`config.mk`:
```
export PLATFORM = asap7
export DESIGN_NAME = seq_comparator
export DESIGN_NICKNAME = d
export VERILOG_FILES = /design/src/rtl/seq_comparator.sv
export SDC_FILE = /design/constraint.sdc
export NUM_CORES = 1
export LEC_CHECK = 0
export BUFFER_PORTS_ARGS = -buffer_cell BUFx2_ASAP7_75t_R
export CORE_MARGIN = 2.5
export CORE_UTILIZATION = 55
export CORNER = TC
export CTS_CLUSTER_DIAMETER = 50
export DETAILED_ROUTE_END_ITERATION = 8
export HOLD_SLACK_MARGIN = 10.0
export PLACE_DENSITY = 0.88
export SLEW_MARGIN = 20
export SYNTH_ARGS = -nofsm -noshare
export SYNTH_HDL_FRONTEND = slang
export SYNTH_SLANG_ARGS = --single-unit
export TNS_END_PERCENT = 5
```
`constraint.sdc`:
```
# times in ps, capacitances in fF
create_clock -name clk -period 710 [get_ports clk]
set_clock_uncertainty 15 [all_clocks]
set_input_delay 142 -clock clk [delete_from_list [all_inputs] [get_ports clk]]
set_output_delay 142 -clock clk [all_outputs]
set_load 5 [all_outputs]
```
`src/rtl/seq_comparator.sv`:
```
// Sequential magnitude comparator: walks CHUNK-bit slices from the MSB end and
// stops at the first differing slice, reporting the result and the slice count.
module seq_comparator #(
  parameter int WIDTH = 16,
  parameter int CHUNK = 4,
  localparam int NCHUNK = (CHUNK < 1) ? 1 : WIDTH / CHUNK,
  localparam int CW     = $clog2(NCHUNK) + 1
) (
  input  logic             clk,
  input  logic             rst_n,
  input  logic [WIDTH-1:0] A,
  input  logic [WIDTH-1:0] B,
  input  logic             signed_mode,
  input  logic             in_valid,
  output logic             in_ready,
  output logic             out_valid,
  input  logic             out_ready,
  output logic             A_gt_B,
  output logic             A_lt_B,
  output logic             A_eq_B,
  output logic [CW-1:0]    chunks
);

  localparam int IW = (NCHUNK > 1) ? $clog2(NCHUNK) : 1;

  if ((CHUNK < 1) || ((WIDTH % CHUNK) != 0)) begin : g_bad_params
    $error("seq_comparator: CHUNK must be >= 1 and divide WIDTH");
  end

  typedef enum logic [1:0] {IDLE, CMP, HOLD} state_t;

  state_t           state;
  logic [WIDTH-1:0] a_q;
  logic [WIDTH-1:0] b_q;
  logic [IW-1:0]    idx;
  logic [WIDTH-1:0] a_cap;
  logic [WIDTH-1:0] b_cap;
  logic [CHUNK-1:0] a_slice;
  logic [CHUNK-1:0] b_slice;

  // Flipping both sign bits maps two's-complement order onto unsigned order,
  // so the slice walk itself never needs to know the mode.
  always_comb begin
    a_cap            = A;
    b_cap            = B;
    a_cap[WIDTH-1]   = A[WIDTH-1] ^ signed_mode;
    b_cap[WIDTH-1]   = B[WIDTH-1] ^ signed_mode;
  end

  always_comb begin
    a_slice = a_q[idx*CHUNK +: CHUNK];
    b_slice = b_q[idx*CHUNK +: CHUNK];
  end

  assign in_ready = (state == IDLE) && rst_n;

  always_ff @(posedge clk or negedge rst_n) begin
    if (!rst_n) begin
      state     <= IDLE;
      a_q       <= '0;
      b_q       <= '0;
      idx       <= '0;
      chunks    <= '0;
      out_valid <= 1'b0;
      A_gt_B    <= 1'b0;
      A_lt_B    <= 1'b0;
      A_eq_B    <= 1'b0;
    end else begin
      case (state)
        IDLE: begin
          if (in_valid && in_ready) begin
            a_q    <= a_cap;
            b_q    <= b_cap;
            idx    <= IW'(NCHUNK - 1);
            chunks <= '0;
            state  <= CMP;
          end
        end
        CMP: begin
          chunks <= chunks + 1'b1;
          if (a_slice != b_slice) begin
            A_gt_B    <= (a_slice > b_slice);
            A_lt_B    <= (a_slice < b_slice);
            out_valid <= 1'b1;
            state     <= HOLD;
          end else if (idx == '0) begin
            A_eq_B    <= 1'b1;
            out_valid <= 1'b1;
            state     <= HOLD;
          end else begin
            idx <= idx - 1'b1;
          end
        end
        HOLD: begin
          if (out_ready) begin
            out_valid <= 1'b0;
            A_gt_B    <= 1'b0;
            A_lt_B    <= 1'b0;
            A_eq_B    <= 1'b0;
            state     <= IDLE;
          end
        end
        default: state <= IDLE;
      endcase
    end
  end

endmodule

```
`asap7_excerpts/config.mk`:
```
# From asap7/config.mk (excerpt)
# The design's config.mk overrides what is set with ?=.
export DONT_USE_CELLS          = *x1p*_ASAP7* *xp*_ASAP7*
export DONT_USE_CELLS          += SDF* ICG*
export PLACE_DENSITY ?= 0.60
export MIN_ROUTING_LAYER       ?= M2
export MIN_CLK_ROUTING_LAYER   ?= M4
export MAX_ROUTING_LAYER       ?= M7
```
`asap7_excerpts/tech.lef`:
```
# From asap7/lef/asap7_tech_1x_201209.lef (excerpt)
LAYER M1
  TYPE ROUTING ;
  DIRECTION VERTICAL ;
  PITCH 0.036 ;
  WIDTH 0.018 ;
END M1
LAYER M2
  TYPE ROUTING ;
  DIRECTION HORIZONTAL ;
  WIDTH 0.018 ;
  PITCH 0.045 0.036 ;
END M2
LAYER M3
  TYPE ROUTING ;
  DIRECTION VERTICAL ;
  PITCH 0.036 ;
  WIDTH 0.018 ;
END M3
LAYER M4
  TYPE ROUTING ;
  DIRECTION HORIZONTAL ;
  PITCH 0.048 ;
  WIDTH 0.024 ;
END M4
LAYER M5
  TYPE ROUTING ;
  DIRECTION VERTICAL ;
  PITCH 0.048 ;
  WIDTH 0.024 ;
END M5
LAYER M6
  TYPE ROUTING ;
  DIRECTION HORIZONTAL ;
  PITCH 0.064 ;
  WIDTH 0.032 ;
END M6
LAYER M7
  TYPE ROUTING ;
  DIRECTION VERTICAL ;
  PITCH 0.064 ;
  WIDTH 0.032 ;
  TYPE ROUTING ;
  DIRECTION VERTICAL ;
END M7
# From asap7/lef/asap7sc7p5t_28_R_1x_220121a.lef (excerpt)
SITE asap7sc7p5t
  CLASS CORE ;
  SIZE 0.054 BY 0.270 ;
END asap7sc7p5t
```
`asap7_excerpts/setRC.tcl`:
```
# From asap7/setRC.tcl (excerpt)
# Resistance in kohm and capacitance in fF, per um of wire. Final timing uses extracted values instead.
set_layer_rc -layer M2 -resistance 4.62311E-02 -capacitance 1.84542E-01
set_layer_rc -layer M3 -resistance 3.63251E-02 -capacitance 1.53955E-01
set_layer_rc -layer M4 -resistance 2.03083E-02 -capacitance 1.89434E-01
set_layer_rc -layer M5 -resistance 1.93005E-02 -capacitance 1.71593E-01
set_layer_rc -layer M6 -resistance 1.18619E-02 -capacitance 1.76146E-01
set_layer_rc -layer M7 -resistance 1.25311E-02 -capacitance 1.47030E-01
set_wire_rc -signal -resistance 3.23151E-02 -capacitance 1.73323E-01
set_wire_rc -clock -resistance 5.13971E-02 -capacitance 1.44549E-01
```
`asap7_excerpts/cells.lib`:
```
/* Parts of the Liberty data used for synthesis and timing (excerpt, values as in the source).
   Cells: for some kinds of gate, the type with the most instances after synthesis of run 1. Some
   cells of the worst setup path after synthesis of run 1 are included. Some of that path's arcs
   have their delay table, with only the index points near the path's slews and loads. Further
   tables are examples, with their first few index points only. Units and nominal conditions, the
   same in each file, are given once. Everything else is left out. */
/* asap7/lib/NLDM/asap7sc7p5t_AO_RVT_TT_nldm_211120.lib.gz */
library (asap7sc7p5t_AO_RVT_TT_nldm_211120) {
  delay_model : table_lookup;
  capacitive_load_unit (1,ff);
  leakage_power_unit : "1pW";
  time_unit : "1ps";
  voltage_unit : "1V";
  input_threshold_pct_fall : 50;
  input_threshold_pct_rise : 50;
  nom_temperature : 25;
  nom_voltage : 0.7;
  output_threshold_pct_fall : 50;
  output_threshold_pct_rise : 50;
  slew_lower_threshold_pct_fall : 10;
  slew_lower_threshold_pct_rise : 10;
  slew_upper_threshold_pct_fall : 90;
  slew_upper_threshold_pct_rise : 90;
  operating_conditions (PVT_0P7V_25C) {
    process : 1;
    temperature : 25;
    voltage : 0.7;
  }
  cell (AO21x1_ASAP7_75t_R) {
    area : 0.08748;
    leakage_power () {
      value : 121.333;
    }
    pin (Y) {
      direction : output;
      function : "(A1 * A2) + (B)";
    }
    pin (A1) {
      direction : input;
      capacitance : 0.556025;
    }
    pin (A2) {
      direction : input;
      capacitance : 0.57002;
    }
    pin (B) {
      direction : input;
      capacitance : 0.570737;
    }
  }
}
/* asap7/lib/NLDM/asap7sc7p5t_INVBUF_RVT_TT_nldm_220122.lib.gz */
library (asap7sc7p5t_INVBUF_RVT_TT_nldm_211120) {
  lu_table_template (delay_template_7x7_x1) {
    variable_1 : input_net_transition;
    variable_2 : total_output_net_capacitance;
  }
  cell (BUFx2_ASAP7_75t_R) {
    area : 0.0729;
    pin (Y) {
      direction : output;
      function : "A";
      timing () {
        related_pin : "A";
        timing_sense : positive_unate;
        timing_type : combinational;
        cell_rise (delay_template_7x7_x1) {
          index_1 ("20, 40");
          index_2 ("2.88, 5.76, 11.52");
          values ( \
            "25.515, 31.5351, 43.0399", \
            "31.04, 37.1229, 48.6769" \
          );
        }
      }
    }
    pin (A) {
      direction : input;
      capacitance : 0.534279;
    }
  }
  cell (INVx1_ASAP7_75t_R) {
    area : 0.04374;
    leakage_power () {
      value : 51.1588;
    }
    pin (Y) {
      direction : output;
      function : "!A";
    }
    pin (A) {
      direction : input;
      capacitance : 0.619928;
    }
  }
}
/* asap7/lib/NLDM/asap7sc7p5t_SEQ_RVT_TT_nldm_220123.lib */
library (asap7sc7p5t_SEQ_RVT_TT_nldm_220123) {
  power_lut_template (passive_power_template_7x1) {
    variable_1 : input_transition_time;
  }
  cell (DFFASRHQNx1_ASAP7_75t_R) {
    area : 0.37908;
    leakage_power () {
      value : 288.555;
    }
    pin (QN) {
      direction : output;
      function : "IQN";
    }
    pin (CLK) {
      direction : input;
      capacitance : 0.462899;
      internal_power () {
        when : "(!D * !RESETN * !SETN * !QN)";
        rise_power (passive_power_template_7x1) {
          index_1 ("5, 10");
          values ( \
            "0.267014, 0.264108" \
          );
        }
      }
    }
    pin (D) {
      direction : input;
      capacitance : 0.561679;
    }
    pin (RESETN) {
      direction : input;
      capacitance : 0.73979;
    }
    pin (SETN) {
      direction : input;
      capacitance : 1.07945;
    }
    ff (IQN,IQNN) {
      clear : "!SETN";
      clocked_on : "CLK";
      next_state : "!D";
      preset : "!RESETN";
    }
  }
}
/* asap7/lib/NLDM/asap7sc7p5t_SIMPLE_RVT_TT_nldm_211120.lib.gz */
library (asap7sc7p5t_SIMPLE_RVT_TT_nldm_211120) {
  lu_table_template (delay_template_7x7_x1) {
    variable_1 : input_net_transition;
    variable_2 : total_output_net_capacitance;
  }
  cell (AND3x1_ASAP7_75t_R) {
    area : 0.08748;
    pin (Y) {
      direction : output;
      function : "(A * B * C)";
      timing () {
        related_pin : "C";
        timing_sense : positive_unate;
        timing_type : combinational;
        cell_rise (delay_template_7x7_x1) {
          index_1 ("5, 10");
          index_2 ("1.44, 2.88, 5.76, 11.52");
          values ( \
            "27.0503, 33.5195, 45.324, 68.1895", \
            "28.0267, 34.4878, 46.3021, 69.1707" \
          );
        }
      }
    }
    pin (A) {
      direction : input;
      capacitance : 0.589755;
    }
    pin (B) {
      direction : input;
      capacitance : 0.553015;
    }
    pin (C) {
      direction : input;
      capacitance : 0.55229;
    }
  }
  cell (NOR2x1_ASAP7_75t_R) {
    area : 0.08748;
    leakage_power () {
      value : 82.0628;
    }
    pin (Y) {
      direction : output;
      function : "(!A * !B)";
    }
    pin (A) {
      direction : input;
      capacitance : 1.00136;
    }
    pin (B) {
      direction : input;
      capacitance : 1.01718;
    }
  }
}
```
# == Cells and area after synthesis of run 1, for the excerpt's cell types ==
# synth_cell_usage
lib_cell,count,total_area_um2
DFFASRHQNx1,43,16.300
AO21x1,33,2.887
INVx1,27,1.181
NOR2x1,23,2.012
AND3x1,17,1.487
BUFx2,10,0.729
types not in the excerpt (23),84,9.637
total,237,34.234

# == Cell delays on the worst setup path before layout of run 1 ==
# Ideal clock, no wire load.
# synth_launch
path_type,input-to-output
port_arrival_ps,142.0
# synth_path_arcs
lib_cell,arc,edges,in_slew_ps,load_fF,arc_delay_ps,out_arrival_ps
AND3x1,C->Y,rise->rise,0.0,3.71,35.9,177.9
BUFx2,A->Y,rise->rise,38.5,9.97,45.1,223.1
# synth_path_end
t_arrival_ps,223.1
required_ps,553.0
path_slack_ps,329.9

==> results.md, run 1 <==
* Port-buffer cells at 44
* Commonest non-fill, non-tap cell in the layout: BUFx2
* Final Cycle Share at 60.2%
* CTS buffer count at 5
* Maximum VDD drop at 0.00218 V
* Placed cell area at 40.0 sq um
* WS Path Type: input pin to primary output
* H-tree depth at 2
* Worst hold slack at 44.7 ps
* Die H at 12.9 um
* DR iter-0 viols at 68
* Clock latency on the worst-skew pair at 54 ps
* Pins Over Slew Limit at 0
* RePlAce Congestion at 0.560
* Mapped Avg Cell Area at 0.144 sq um
* Antenna cell count at 0
* Via density at 6.39
* CP startpoint kind: input pin
* Design area at 40.4 sq um
* Synth Register Bits at 43
* Max Used Layer: M5
* Post-CTS Repair Setup Buffers at 0
* Hold Crit Start: chunks[0]
* Final Worst Setup Slack at 283 ps
* Final Net Count at 357
* CTS Hold Bufs at 0
* Mapped Area at 34.2 sq um
* Worst slew margin at 35.6%
* Starting Density at 57.8%
* Clock Tree Buf Depth at 2
* WP data required at 553 ps
* Post-CTS resize count at 0
* Vias in the first global route at 2137
* Fmax at 2.34 GHz
* IO Pins at 45
* Final wirelength at 673 um
* Setup TNS at 0 ps
* Clock sinks at 43
* Die Width at 12.9 um
* Critical Path Source: rst_n
* Final core utilization at 68.3%
* Final min period at 427 ps
* Worst slew pin tran at 206 ps
* Critical Path Sink Type: primary output
* Number of detailed-route iterations in the first pass at 4
* Largest net degree at the start of global routing at 45
* Grt ovf at 0
* Vias at 2396
* Fin. Hold Viols at 0
* Worst reg2reg startpoint: idx[0]
* Final setup viols at 0
* Antenna viol nets, final at 0
* Mapped Cells at 237
* DRC violations left at 0
* Area grow syn2layout at 18.1%
* M3 WL post-DR at 297 um
* Clock-pin slew on the worst setup and hold paths at 35 ps
* M2 Wirelength at 237 um
* M4 WL post-DR at 101 um
* Die ar. at 166 sq um
* YS warnings at 1
* Critical-path maximum fanout at 15
* Commonest non-fill, non-tap cells in the layout: 50 x BUFx2, 43 x DFFASRHQNx1, 43 x TIEHIx1, 33 x AO21x1, 27 x INVx1
* Sequential-to-total area share from yosys stat at 47.6%
* First-pass GRT wire length at 1080 um
* CP arrival at 270 ps
* Worst Hold Class: flip-flop to flip-flop
* Post-DP HPWL at 536 um
* Place WS at 272 ps
* Leak at 26.0 nW
* RSZ-0062 raised after global routing: false
* PwrDens at 8820 nW/um^2
* Core Footprint at 59.2 sq um
* Synth unique cells at 29
* Status: finished clean
* TritonCTS clock tree: built
* GRT Overall Usage at 5.07%
* Layout cell share with drive strength beyond 1 at 30.4%
* Routed WL per cell at 1.79 um
* CTS Root Cell: BUFx2
* Max Cap Viol at 0
* FP Rows at 28
==> sequential cells by signal, summed over array words and instances (netlist names) <==
signal	count
A_eq_B	1
A_gt_B	1
A_lt_B	1
a_q	16
b_q	16
chunks	3
idx	2
out_valid	1
state	2
==> area by class of cell <==
| type | instances | area [sq um] |
|---|---|---|
| clock buffers | 6 | 0.437 |
| flip-flops and latches | 43 | 16.3 |
| multi-input cells | 152 | 15.4 |
| tie cells | 43 | 1.88 |
| well taps | 56 | 1.63 |
| fillers | 341 | 18.7 |
| inverters | 28 | 1.24 |
| repair buffers | 47 | 3.59 |
==> through the flow <==
stage,power (mW),cells
2_1_floorplan,0.304,279
3_3_place_gp,0.326,367
3_5_place_dp,0.330,369
4_1_cts,0.357,375
5_1_grt,0.370,375
6_report,0.357,375
==> metal layers <==
layer	up-vias	track usage, %
M1	926	-
M2	1264	11.2
M3	173	8.99
M4	33	2.73
M5	0	2.10
M6	0	0
M7	-	0
==> path summary, 6_finish.rpt <==
kind                              to  cells after the start  slack, ps
hold / removal             chunks[0]                      1         45
setup / recovery            in_ready                      3        283
hold reg to reg            chunks[0]                      1         45
min in group asynchronous    b_q[10]                      2        105
max in group asynchronous     b_q[3]                      2        541
setup reg to reg              A_lt_B                      6        296
==> worst max-delay path: stages <==
cell and delay, ps:
BUFx2 16, AND3x1 64, BUFx2 46
==> cell usage after synthesis <==
| library cell | n | share of area [%] |
|---|---|---|
| XNOR2x2 | 2 | 0.94 |
| AND3x1 | 17 | 4.3 |
| OAI22x1 | 2 | 0.85 |
| OR5x1 | 1 | 0.34 |
| OA211x2 | 16 | 5.5 |
| OR2x2 | 5 | 1.3 |
| AOI211x1 | 2 | 1.0 |
| OA21x2 | 8 | 2.4 |
| AOI22x1 | 1 | 0.43 |
| OR3x1 | 2 | 0.51 |
| BUFx2 | 10 | 2.1 |
| AO21x1 | 33 | 8.4 |
| MAJx2 | 2 | 0.77 |
| AO32x1 | 2 | 0.68 |
| INVx1 | 27 | 3.4 |
| NAND2x1 | 19 | 4.9 |
| OAI21x1 | 2 | 0.68 |
| DFFASRHQNx1 | 43 | 48 |
| BUFx6f | 2 | 0.85 |
| AND2x2 | 5 | 1.3 |
| INVx2 | 1 | 0.17 |
| OR4x1 | 3 | 0.89 |
| AO222x2 | 2 | 1.0 |
| BUFx12f | 1 | 0.77 |
| NAND3x1 | 1 | 0.47 |
| AOI21x1 | 1 | 0.34 |
| AO211x2 | 3 | 2.0 |
| NOR2x1 | 23 | 5.9 |
| TIEHIx1 | 1 | 0.13 |
==> power breakdown <==
part | switching, mW | leakage [nW] | internal [mW]
logic | 0.0938 | 18.2 | 0.0897
clock network | 0.0205 | 0.409 | 0.00862
registers | 0.0255 | 7.38 | 0.118
==> cells by family (layout without fill, tap and decap cells) <==
kind of cell    count (synthesis)  after routing  share of synthesized area [%]
flops                          43             43                           47.6
simple gates                   76             76                           19.8
buf+inv                        41             81                           7.37
xor+xnor                        2              2                          0.937
compound gates                 72             72                           23.3
other cells                     1             43                          0.128
fa+ha+maj                       2              2                          0.767
Note: power is estimated with default switching activity, not from simulation.
==> inputs of run 2 (changes only) <==
- ABC_AREA: unset -> 1
- CORE_UTILIZATION: 55 -> 52
- PLACE_DENSITY: 0.88 -> 0.87
- clock period: 710 -> 390 ps (I/O delays scaled with it)
==> run 2 against run 1 <==
  * Worst setup slack got worse by 260 ps
  * Core utilization down 4.0 points
  * Final cell count up 8.5%
  * Sequential share of layout area fell by 3.2 points
  * Highest routed layer unchanged
==> results.md, run 2 <==
* Status: finished clean (unchanged)
* Worst slew margin at 58.0% (was 35.6%)
* Core Footprint at 68.2 sq um (was 59.2 sq um)
* Worst Hold Class: input pin to flip-flop (was flip-flop to flip-flop)
* Starting Density at 54.6% (was 57.8%)
* CP startpoint kind: flip-flop (was input pin)
* Largest net degree at the start of global routing at 44 (was 45)
* RePlAce Congestion at 0.529 (was 0.560)
* Maximum VDD drop at 0.00511 V (was 0.00218 V)
* Antenna cell count at 0 (unchanged)
* Commonest non-fill, non-tap cells in the layout: 77 x NOR2x1, 49 x BUFx2, 43 x DFFASRHQNx1, 43 x TIEHIx1, 37 x AO21x1 (was 50 x BUFx2, 43 x DFFASRHQNx1, 43 x TIEHIx1, 33 x AO21x1, 27 x INVx1)
* Sequential power share at 32.2% (was 40.4%)
* Sw Share at 46.4% (was 39.2%)
* FP Rows at 30 (was 28)
* CTS Hold Bufs at 0 (unchanged)
* Commonest non-fill, non-tap cell in the layout: NOR2x1 (was BUFx2)
* Synth unique cells at 26 (was 29)
* Top Registers: a_q (16), b_q (16), chunks (3) (unchanged)
* Final Cycle Share at 94.5%
* Post-DP HPWL at 538 um (was 536 um)
* Sequential-to-total area share from yosys stat at 43.8% (was 47.6%)
* Final wirelength at 661 um (was 673 um)
* Grt ovf at 0 (unchanged)
* Final core utilization at 64.4% (was 68.3%)
* Vias at 2369 (was 2396)
* Setup TNS at 0 ps (unchanged)
* WS Path Type: flip-flop to flip-flop (was input pin to primary output)
* Layout cell share with drive strength beyond 1 at 22.2% (was 30.4%)
* Comb pwr share at 59.0% (was 51.5%)
* RSZ-0062 raised after global routing: false (unchanged)
* YS warnings at 1 (unchanged)
* Mapped Area at 37.3 sq um (was 34.2 sq um)
* Hold path depth at 2 (was 1)
* Clock share of power at 8.8% (was 8.2%)
* Layout Cells excl Fill at 407 (was 375)
* Port-buffer cells at 44 (unchanged)
* Fmax at 2.71 GHz
* Vias in the first global route at 2305 (was 2137)
* Fillcell total at 368 (was 341)
* Post-CTS resize count at 0 (unchanged)
* H-tree depth at 2 (unchanged)
* Clock latency on the worst-skew pair at 56 ps (was 54 ps)
* Most frequent cell after synthesis: NOR2x1 (was DFFASRHQNx1)
* Internal at 458 uW (was 217 uW)
* Critical-path maximum fanout at 8 (was 15)
* Fin. Hold Viols at 0 (unchanged)
* Antenna viol nets, final at 0 (unchanged)
* Largest cells by area after synthesis: DFFASRHQNx1 44%, NOR2x1 18%, AO21x1 8.7%, OAI21x1 7.5%, NAND2x1 2.8% (was DFFASRHQNx1 48%, AO21x1 8.4%, NOR2x1 5.9%, OA211x2 5.5%, NAND2x1 4.9%)
* Number of detailed-route iterations in the first pass at 3 (was 4)
* First-pass GRT wire length at 1060 um (was 1080 um)
* Mapped Cells at 260 (was 237)
* Worst reg2reg startpoint: idx[1] (was idx[0])
* Clock-pin slew on the worst setup and hold paths at 41 ps (was 35 ps)
* GR Util M4 at 2.81% (was 2.73%)
* Area grow syn2layout at 17.9% (was 18.1%)
* Worst setup path endpoint: idx[0] (was in_ready)
* CP arrival at 390 ps (was 270 ps)
* R2r setup slk at 21 ps (was 296 ps)
* Final Net Count at 383 (was 357)
* Die ar. at 181 sq um (was 166 sq um)
* Post-CTS Repair Setup Buffers at 0 (unchanged)
* NetSw at 396 uW (was 140 uW)
* CTS Root Cell: BUFx2 (unchanged)
* Critical Path Source: idx[1] (was rst_n)
* Post-synth top area cell: DFFASRHQNx1 (unchanged)
* Die H at 13.5 um (was 12.9 um)
* M3 Use GR at 8.82% (was 8.99%)
* Max Cap Viol at 0 (unchanged)
* CTS buffer count at 5 (unchanged)
* GRT Overall Usage at 4.52% (was 5.07%)
* Most used flip-flop cell after synthesis: DFFASRHQNx1 (unchanged)
* Synth Register Bits at 43 (unchanged)
* Inst Count DP at 399 (was 369)
* Register-to-Register Path Depth at 10 (was 6)
* Routed WL per cell at 1.62 um (was 1.79 um)
* Critical Path Sink Type: flip-flop (was primary output)
* Worst hold slack at 12.1 ps (was 44.7 ps)
* Leak at 26.6 nW (was 26.0 nW)
* Top cells by count, synth: 77 x NOR2x1, 43 x DFFASRHQNx1, 37 x AO21x1 (was 43 x DFFASRHQNx1, 33 x AO21x1, 27 x INVx1)
* DR iter-0 viols at 69 (was 68)
* Share of the synthesized area in the top cell type at 43.8% (was 47.6%)
* RR Endpoint: idx[0] (was A_lt_B)
* Final min period at 369 ps
* Final setup viols at 0 (unchanged)
* WP data required at 412 ps (was 553 ps)
* Die Width at 13.5 um (was 12.9 um)
* GR Layer Usage M2 at 8.70% (was 11.2%)
* Pins Over Slew Limit at 0 (unchanged)
* PwrDens at 19400 nW/um^2 (was 8820 nW/um^2)
* Post-synth ARST share at 100% (unchanged)
* Clock sinks at 43 (unchanged)
* Gr busiest metal: M3 (was M2)
* Mapped Avg Cell Area at 0.143 sq um (was 0.144 sq um)
* DRC violations left at 0 (unchanged)
* TritonCTS clock tree: built (unchanged)
* Via density at 5.82 (was 6.39)
* IO Pins at 45 (unchanged)
* Worst slew pin tran at 134 ps (was 206 ps)
* Clock Tree Buf Depth at 2 (unchanged)
run 2: cells by family (layout without fill, tap and decap cells):
logic type	after synthesis	in the layout	synth area share (%)
simple gates	102	102	25.1
compound gates	74	74	20.4
flops	43	43	43.8
buf+inv	32	77	7.05
xor+xnor	8	8	3.52
other cells	1	43	0.117
run 2: critical path, cell delays in order (launching register included):
cell	delay (ps)
DFFASRHQNx1	92
BUFx3	43
OAI21x1	14
NOR2x1	14
NOR2x1	25
XNOR2x2	44
NAND2x2	20
OAI21x1	30
NAND2x2	27
INVx4	10
AOI21x1	12
run 2: how the worst min path moves through the flow:
stage	end	startpoint
floorplan	out_valid	out_valid
global placement	out_valid	out_valid
detailed placement	out_valid	out_valid
CTS	state[1]	out_ready
global route	state[1]	out_ready
finish	state[1]	out_ready
run 2: power groups by stage:
stage	Sequential (mW)	Clock, mW	Combinational [mW]
2_1_floorplan	0.271	0	0.467
3_3_place_gp	0.280	0	0.495
3_5_place_dp	0.280	0	0.505
4_1_cts	0.275	0.0764	0.506
5_1_grt	0.279	0.0796	0.528
6_report	0.275	0.0755	0.503
run 2: layout make-up:
class                           instances  area, sq um  share of cell area, %
Inverter                               20         1.12                   2.56
Clock buffer                            7        0.744                   1.69
Multi-Input combinational cell        184         18.3                   41.6
Tie cell                               43         1.88                   4.28
Sequential cell                        43         16.3                   37.1
Timing Repair Buffer                   49         3.76                   8.57
Clock inverter                          1       0.0729                  0.166
Tap cell                               60         1.75                   3.98
run 2: through the flow:
stage                     setup slack (ps)  total power [mW]  area [sq um]
after detailed placement              28.1             0.785          43.1
after CTS                             22.3             0.858          43.9
final                                 21.3             0.854          43.9
after floorplan                       58.7             0.738          39.1
after global placement                36.4             0.775          43.1
after global routing                  10.7             0.887          43.9
run 2: layer usage:
| layer | vias to the layer above | part of all wire (%) | wire length [um] |
|---|---|---|---|
| M5 | 0 | 5.9 | 39 |
| M4 | 25 | 11 | 73 |
| M2 | 1287 | 35 | 234 |
| M1 | 955 | - | - |
| M3 | 102 | 47 | 313 |
| M6 | 0 | 0 | 0 |
| M7 | - | 0 | 0 |
==> inputs of run 3 (changes only) <==
- REMOVE_ABC_BUFFERS: unset -> 1
==> run 3 against run 2 <==
  * Largest power group unchanged
  * Fmax grew 2.9%
  * Final cell count up 0.74%
  * Count of clock-buffer cells in the layout stayed put
  * Core utilization rose by 0.36 points
  * Sequential power is essentially flat
  * Worst setup slack better by 10 ps
  * Combinational power hardly changed
  * Sequential share of layout area fell by 0.21 points
  * First-iteration DRC count increased by 8.7%
  * Global-route usage is 0.13 points higher
  * Wire length did not move
  * Total power up 0.17%
==> results.md, run 3 (same netlist as run 2, synthesis figures left out) <==
* Top Registers: a_q (16), b_q (16), chunks (3) (unchanged)
* Commonest non-fill, non-tap cells in the layout: 77 x NOR2x1, 50 x BUFx2, 43 x DFFASRHQNx1, 43 x TIEHIx1, 37 x AO21x1 (was 77 x NOR2x1, 49 x BUFx2, 43 x DFFASRHQNx1, 43 x TIEHIx1, 37 x AO21x1)
* Final Net Count at 386 (was 383)
* WS Path Type: flip-flop to flip-flop (unchanged)
* Starting Density at 54.6% (unchanged)
* Vias in the first global route at 2338 (was 2305)
* CP delay by family, top: simple AND/OR/NAND/NOR gates (was flip-flops)
* CP Buf/Inv Count at 3 (was 2)
* Final core utilization at 64.7% (was 64.4%)
* Worst slew pin tran at 135 ps (was 134 ps)
* Antenna viol nets, final at 0 (unchanged)
* CTS Root Cell: BUFx2 (unchanged)
* Core Footprint at 68.2 sq um (unchanged)
* Placed cell area at 43.3 sq um (was 43.1 sq um)
* Cell mode on critical path: NOR2x1
* Number of detailed-route iterations in the first pass at 3 (unchanged)
* Maximum VDD drop at 0.00435 V (was 0.00511 V)
* CP max-delay cell: DFFASRHQNx1 (unchanged)
* First-pass GRT wire length at 1110 um (was 1060 um)
* CTS buffer count at 5 (unchanged)
* Worst hold slack at 19.2 ps (was 12.1 ps)
* TritonCTS clock tree: built (unchanged)
* CP Cell Sequence: BUFx6f -> INVx11 -> NOR2x1 -> NOR2x1 -> NOR2x1 -> XNOR2x2 -> NAND2x2 -> OAI21x1 -> NAND2x2 -> INVx4 -> AOI21x1 (was BUFx3 -> OAI21x1 -> NOR2x1 -> NOR2x1 -> XNOR2x2 -> NAND2x2 -> OAI21x1 -> NAND2x2 -> INVx4 -> AOI21x1)
* DRC violations left at 0 (unchanged)
* Final wirelength at 661 um (unchanged)
* R2r setup slk at 32 ps (was 21 ps)
* Design area at 44.2 sq um (was 43.9 sq um)
* Die H at 13.5 um (unchanged)
* Clock Tree Buf Depth at 2 (unchanged)
* Antenna cell count at 0 (unchanged)
* FP Rows at 30 (unchanged)
* FF+latch area at 16.3 sq um (unchanged)
* Leak at 26.9 nW (was 26.6 nW)
* IO Pins at 45 (unchanged)
* Critical Path Sink Type: flip-flop (unchanged)
* Layout Cells excl Fill at 410 (was 407)
* Layout cell share with drive strength beyond 1 at 22.9% (was 22.2%)
* Fin. Hold Viols at 0 (unchanged)
* Grt ovf at 0 (unchanged)
* Routed WL per cell at 1.61 um (was 1.62 um)
* Post-DP HPWL at 537 um (was 538 um)
* Post-CTS resize count at 0 (unchanged)
* Inst Count DP at 401 (was 399)
* Critical-path maximum fanout at 18 (was 8)
* Vias at 2362 (was 2369)
* Die ar. at 181 sq um (unchanged)
* CP peak stage delay at 70 ps (was 92 ps)
* WP data required at 416 ps (was 412 ps)
* Multi-input logic area at 18.3 sq um (unchanged)
* GRT Overall Usage at 4.65% (was 4.52%)
* CP startpoint kind: flip-flop (unchanged)
* Fillcell total at 381 (was 368)
* Pins Over Slew Limit at 0 (unchanged)
* RePlAce Congestion at 0.536 (was 0.529)
* Worst Hold Class: input pin to flip-flop (unchanged)
* Max Cap Viol at 0 (unchanged)
* Area grow syn2layout at 18.6% (was 17.9%)
* Final Cycle Share at 91.9% (was 94.5%)
* Clock sinks at 43 (unchanged)
* Final min period at 358 ps (was 369 ps)
* Via density at 5.76 (was 5.82)
* CP arrival at 384 ps (was 390 ps)
* Clock-pin slew on the worst setup and hold paths at 40 ps (was 41 ps)
* DR iter-0 viols at 75 (was 69)
* Largest net degree at the start of global routing at 44 (unchanged)
* Worst slew margin at 57.7% (was 58.0%)
* RSZ-0062 raised after global routing: false (unchanged)
* Commonest non-fill, non-tap cell in the layout: NOR2x1 (unchanged)
* H-tree depth at 2 (unchanged)
* Clock latency on the worst-skew pair at 56 ps (about the same)
* Status: finished clean (unchanged)
* Fmax at 2.79 GHz (was 2.71 GHz)
* PwrDens at 19400 nW/um^2 (about the same)
* Die Width at 13.5 um (unchanged)
* Final setup viols at 0 (unchanged)
* Port-buffer cells at 44 (unchanged)
[run 3: cell types whose count changed in the layout (fill, tap and decap cells not counted), sizes merged]
cell / delta
BUF: +3
[run 3: area by class of cell]
class                   instances  share of cell area [%]
inverters                      20                    2.54
clock inverters                 1                   0.165
well taps                      60                    3.96
repair buffers                 52                    9.08
flip-flops and latches         43                    36.9
clock buffers                   7                    1.68
multi-input cells             184                    41.4
tie cells                      43                    4.26
[run 3: repair_timing]
item | CTS | global route
setup buffers | 0 | 0
endpoints found under the hold margin | 0 | 1
hold buffers | 0 | 1
[run 3: worst paths after layout]
path	from	endpoint	depth (start not counted)
worst min-delay path	A[12]	a_q[12]	2
worst max register to register	idx[0]	idx[0]	11
worst max-delay path	idx[0]	idx[0]	11
max in group asynchronous	rst_n	b_q[13]	2
min in group asynchronous	rst_n	state[1]	2
worst min register to register	out_valid	out_valid	1
[run 3: through the flow]
| stage | total power [mW] | setup TNS, ps | setup WS [ps] |
|---|---|---|---|
| after CTS | 0.860 | 0 | 35.9 |
| after global routing | 0.893 | 0 | 16.3 |
| after detailed placement | 0.787 | 0 | 36.4 |
| after floorplan | 0.721 | -2275 | -105 |
| final | 0.855 | 0 | 31.8 |
| after global placement | 0.777 | 0 | 43.4 |
[run 3: worst reg2reg max path, stage by stage (launching register included)]
cell         delay, ps
DFFASRHQNx1         70
BUFx6f              34
INVx11              21
NOR2x1              21
NOR2x1              15
NOR2x1              25
XNOR2x2             44
NAND2x2             20
OAI21x1             30
NAND2x2             28
INVx4               10
AOI21x1             12
[run 3: power breakdown]
group / total [mW] / switching [mW] / leakage (nW) / internal, mW
Combinational: 0.505 / 0.297 / 18.6 / 0.209
Sequential: 0.274 / 0.0561 / 7.43 / 0.218
Clock: 0.0758 / 0.0424 / 0.964 / 0.0334
[run 3: metal layers]
layer	wire length (um)	track usage, %
M5	38	1.95
M4	72	2.59
M6	0	0
M2	250	9.76
M3	300	8.54
M7	0	0
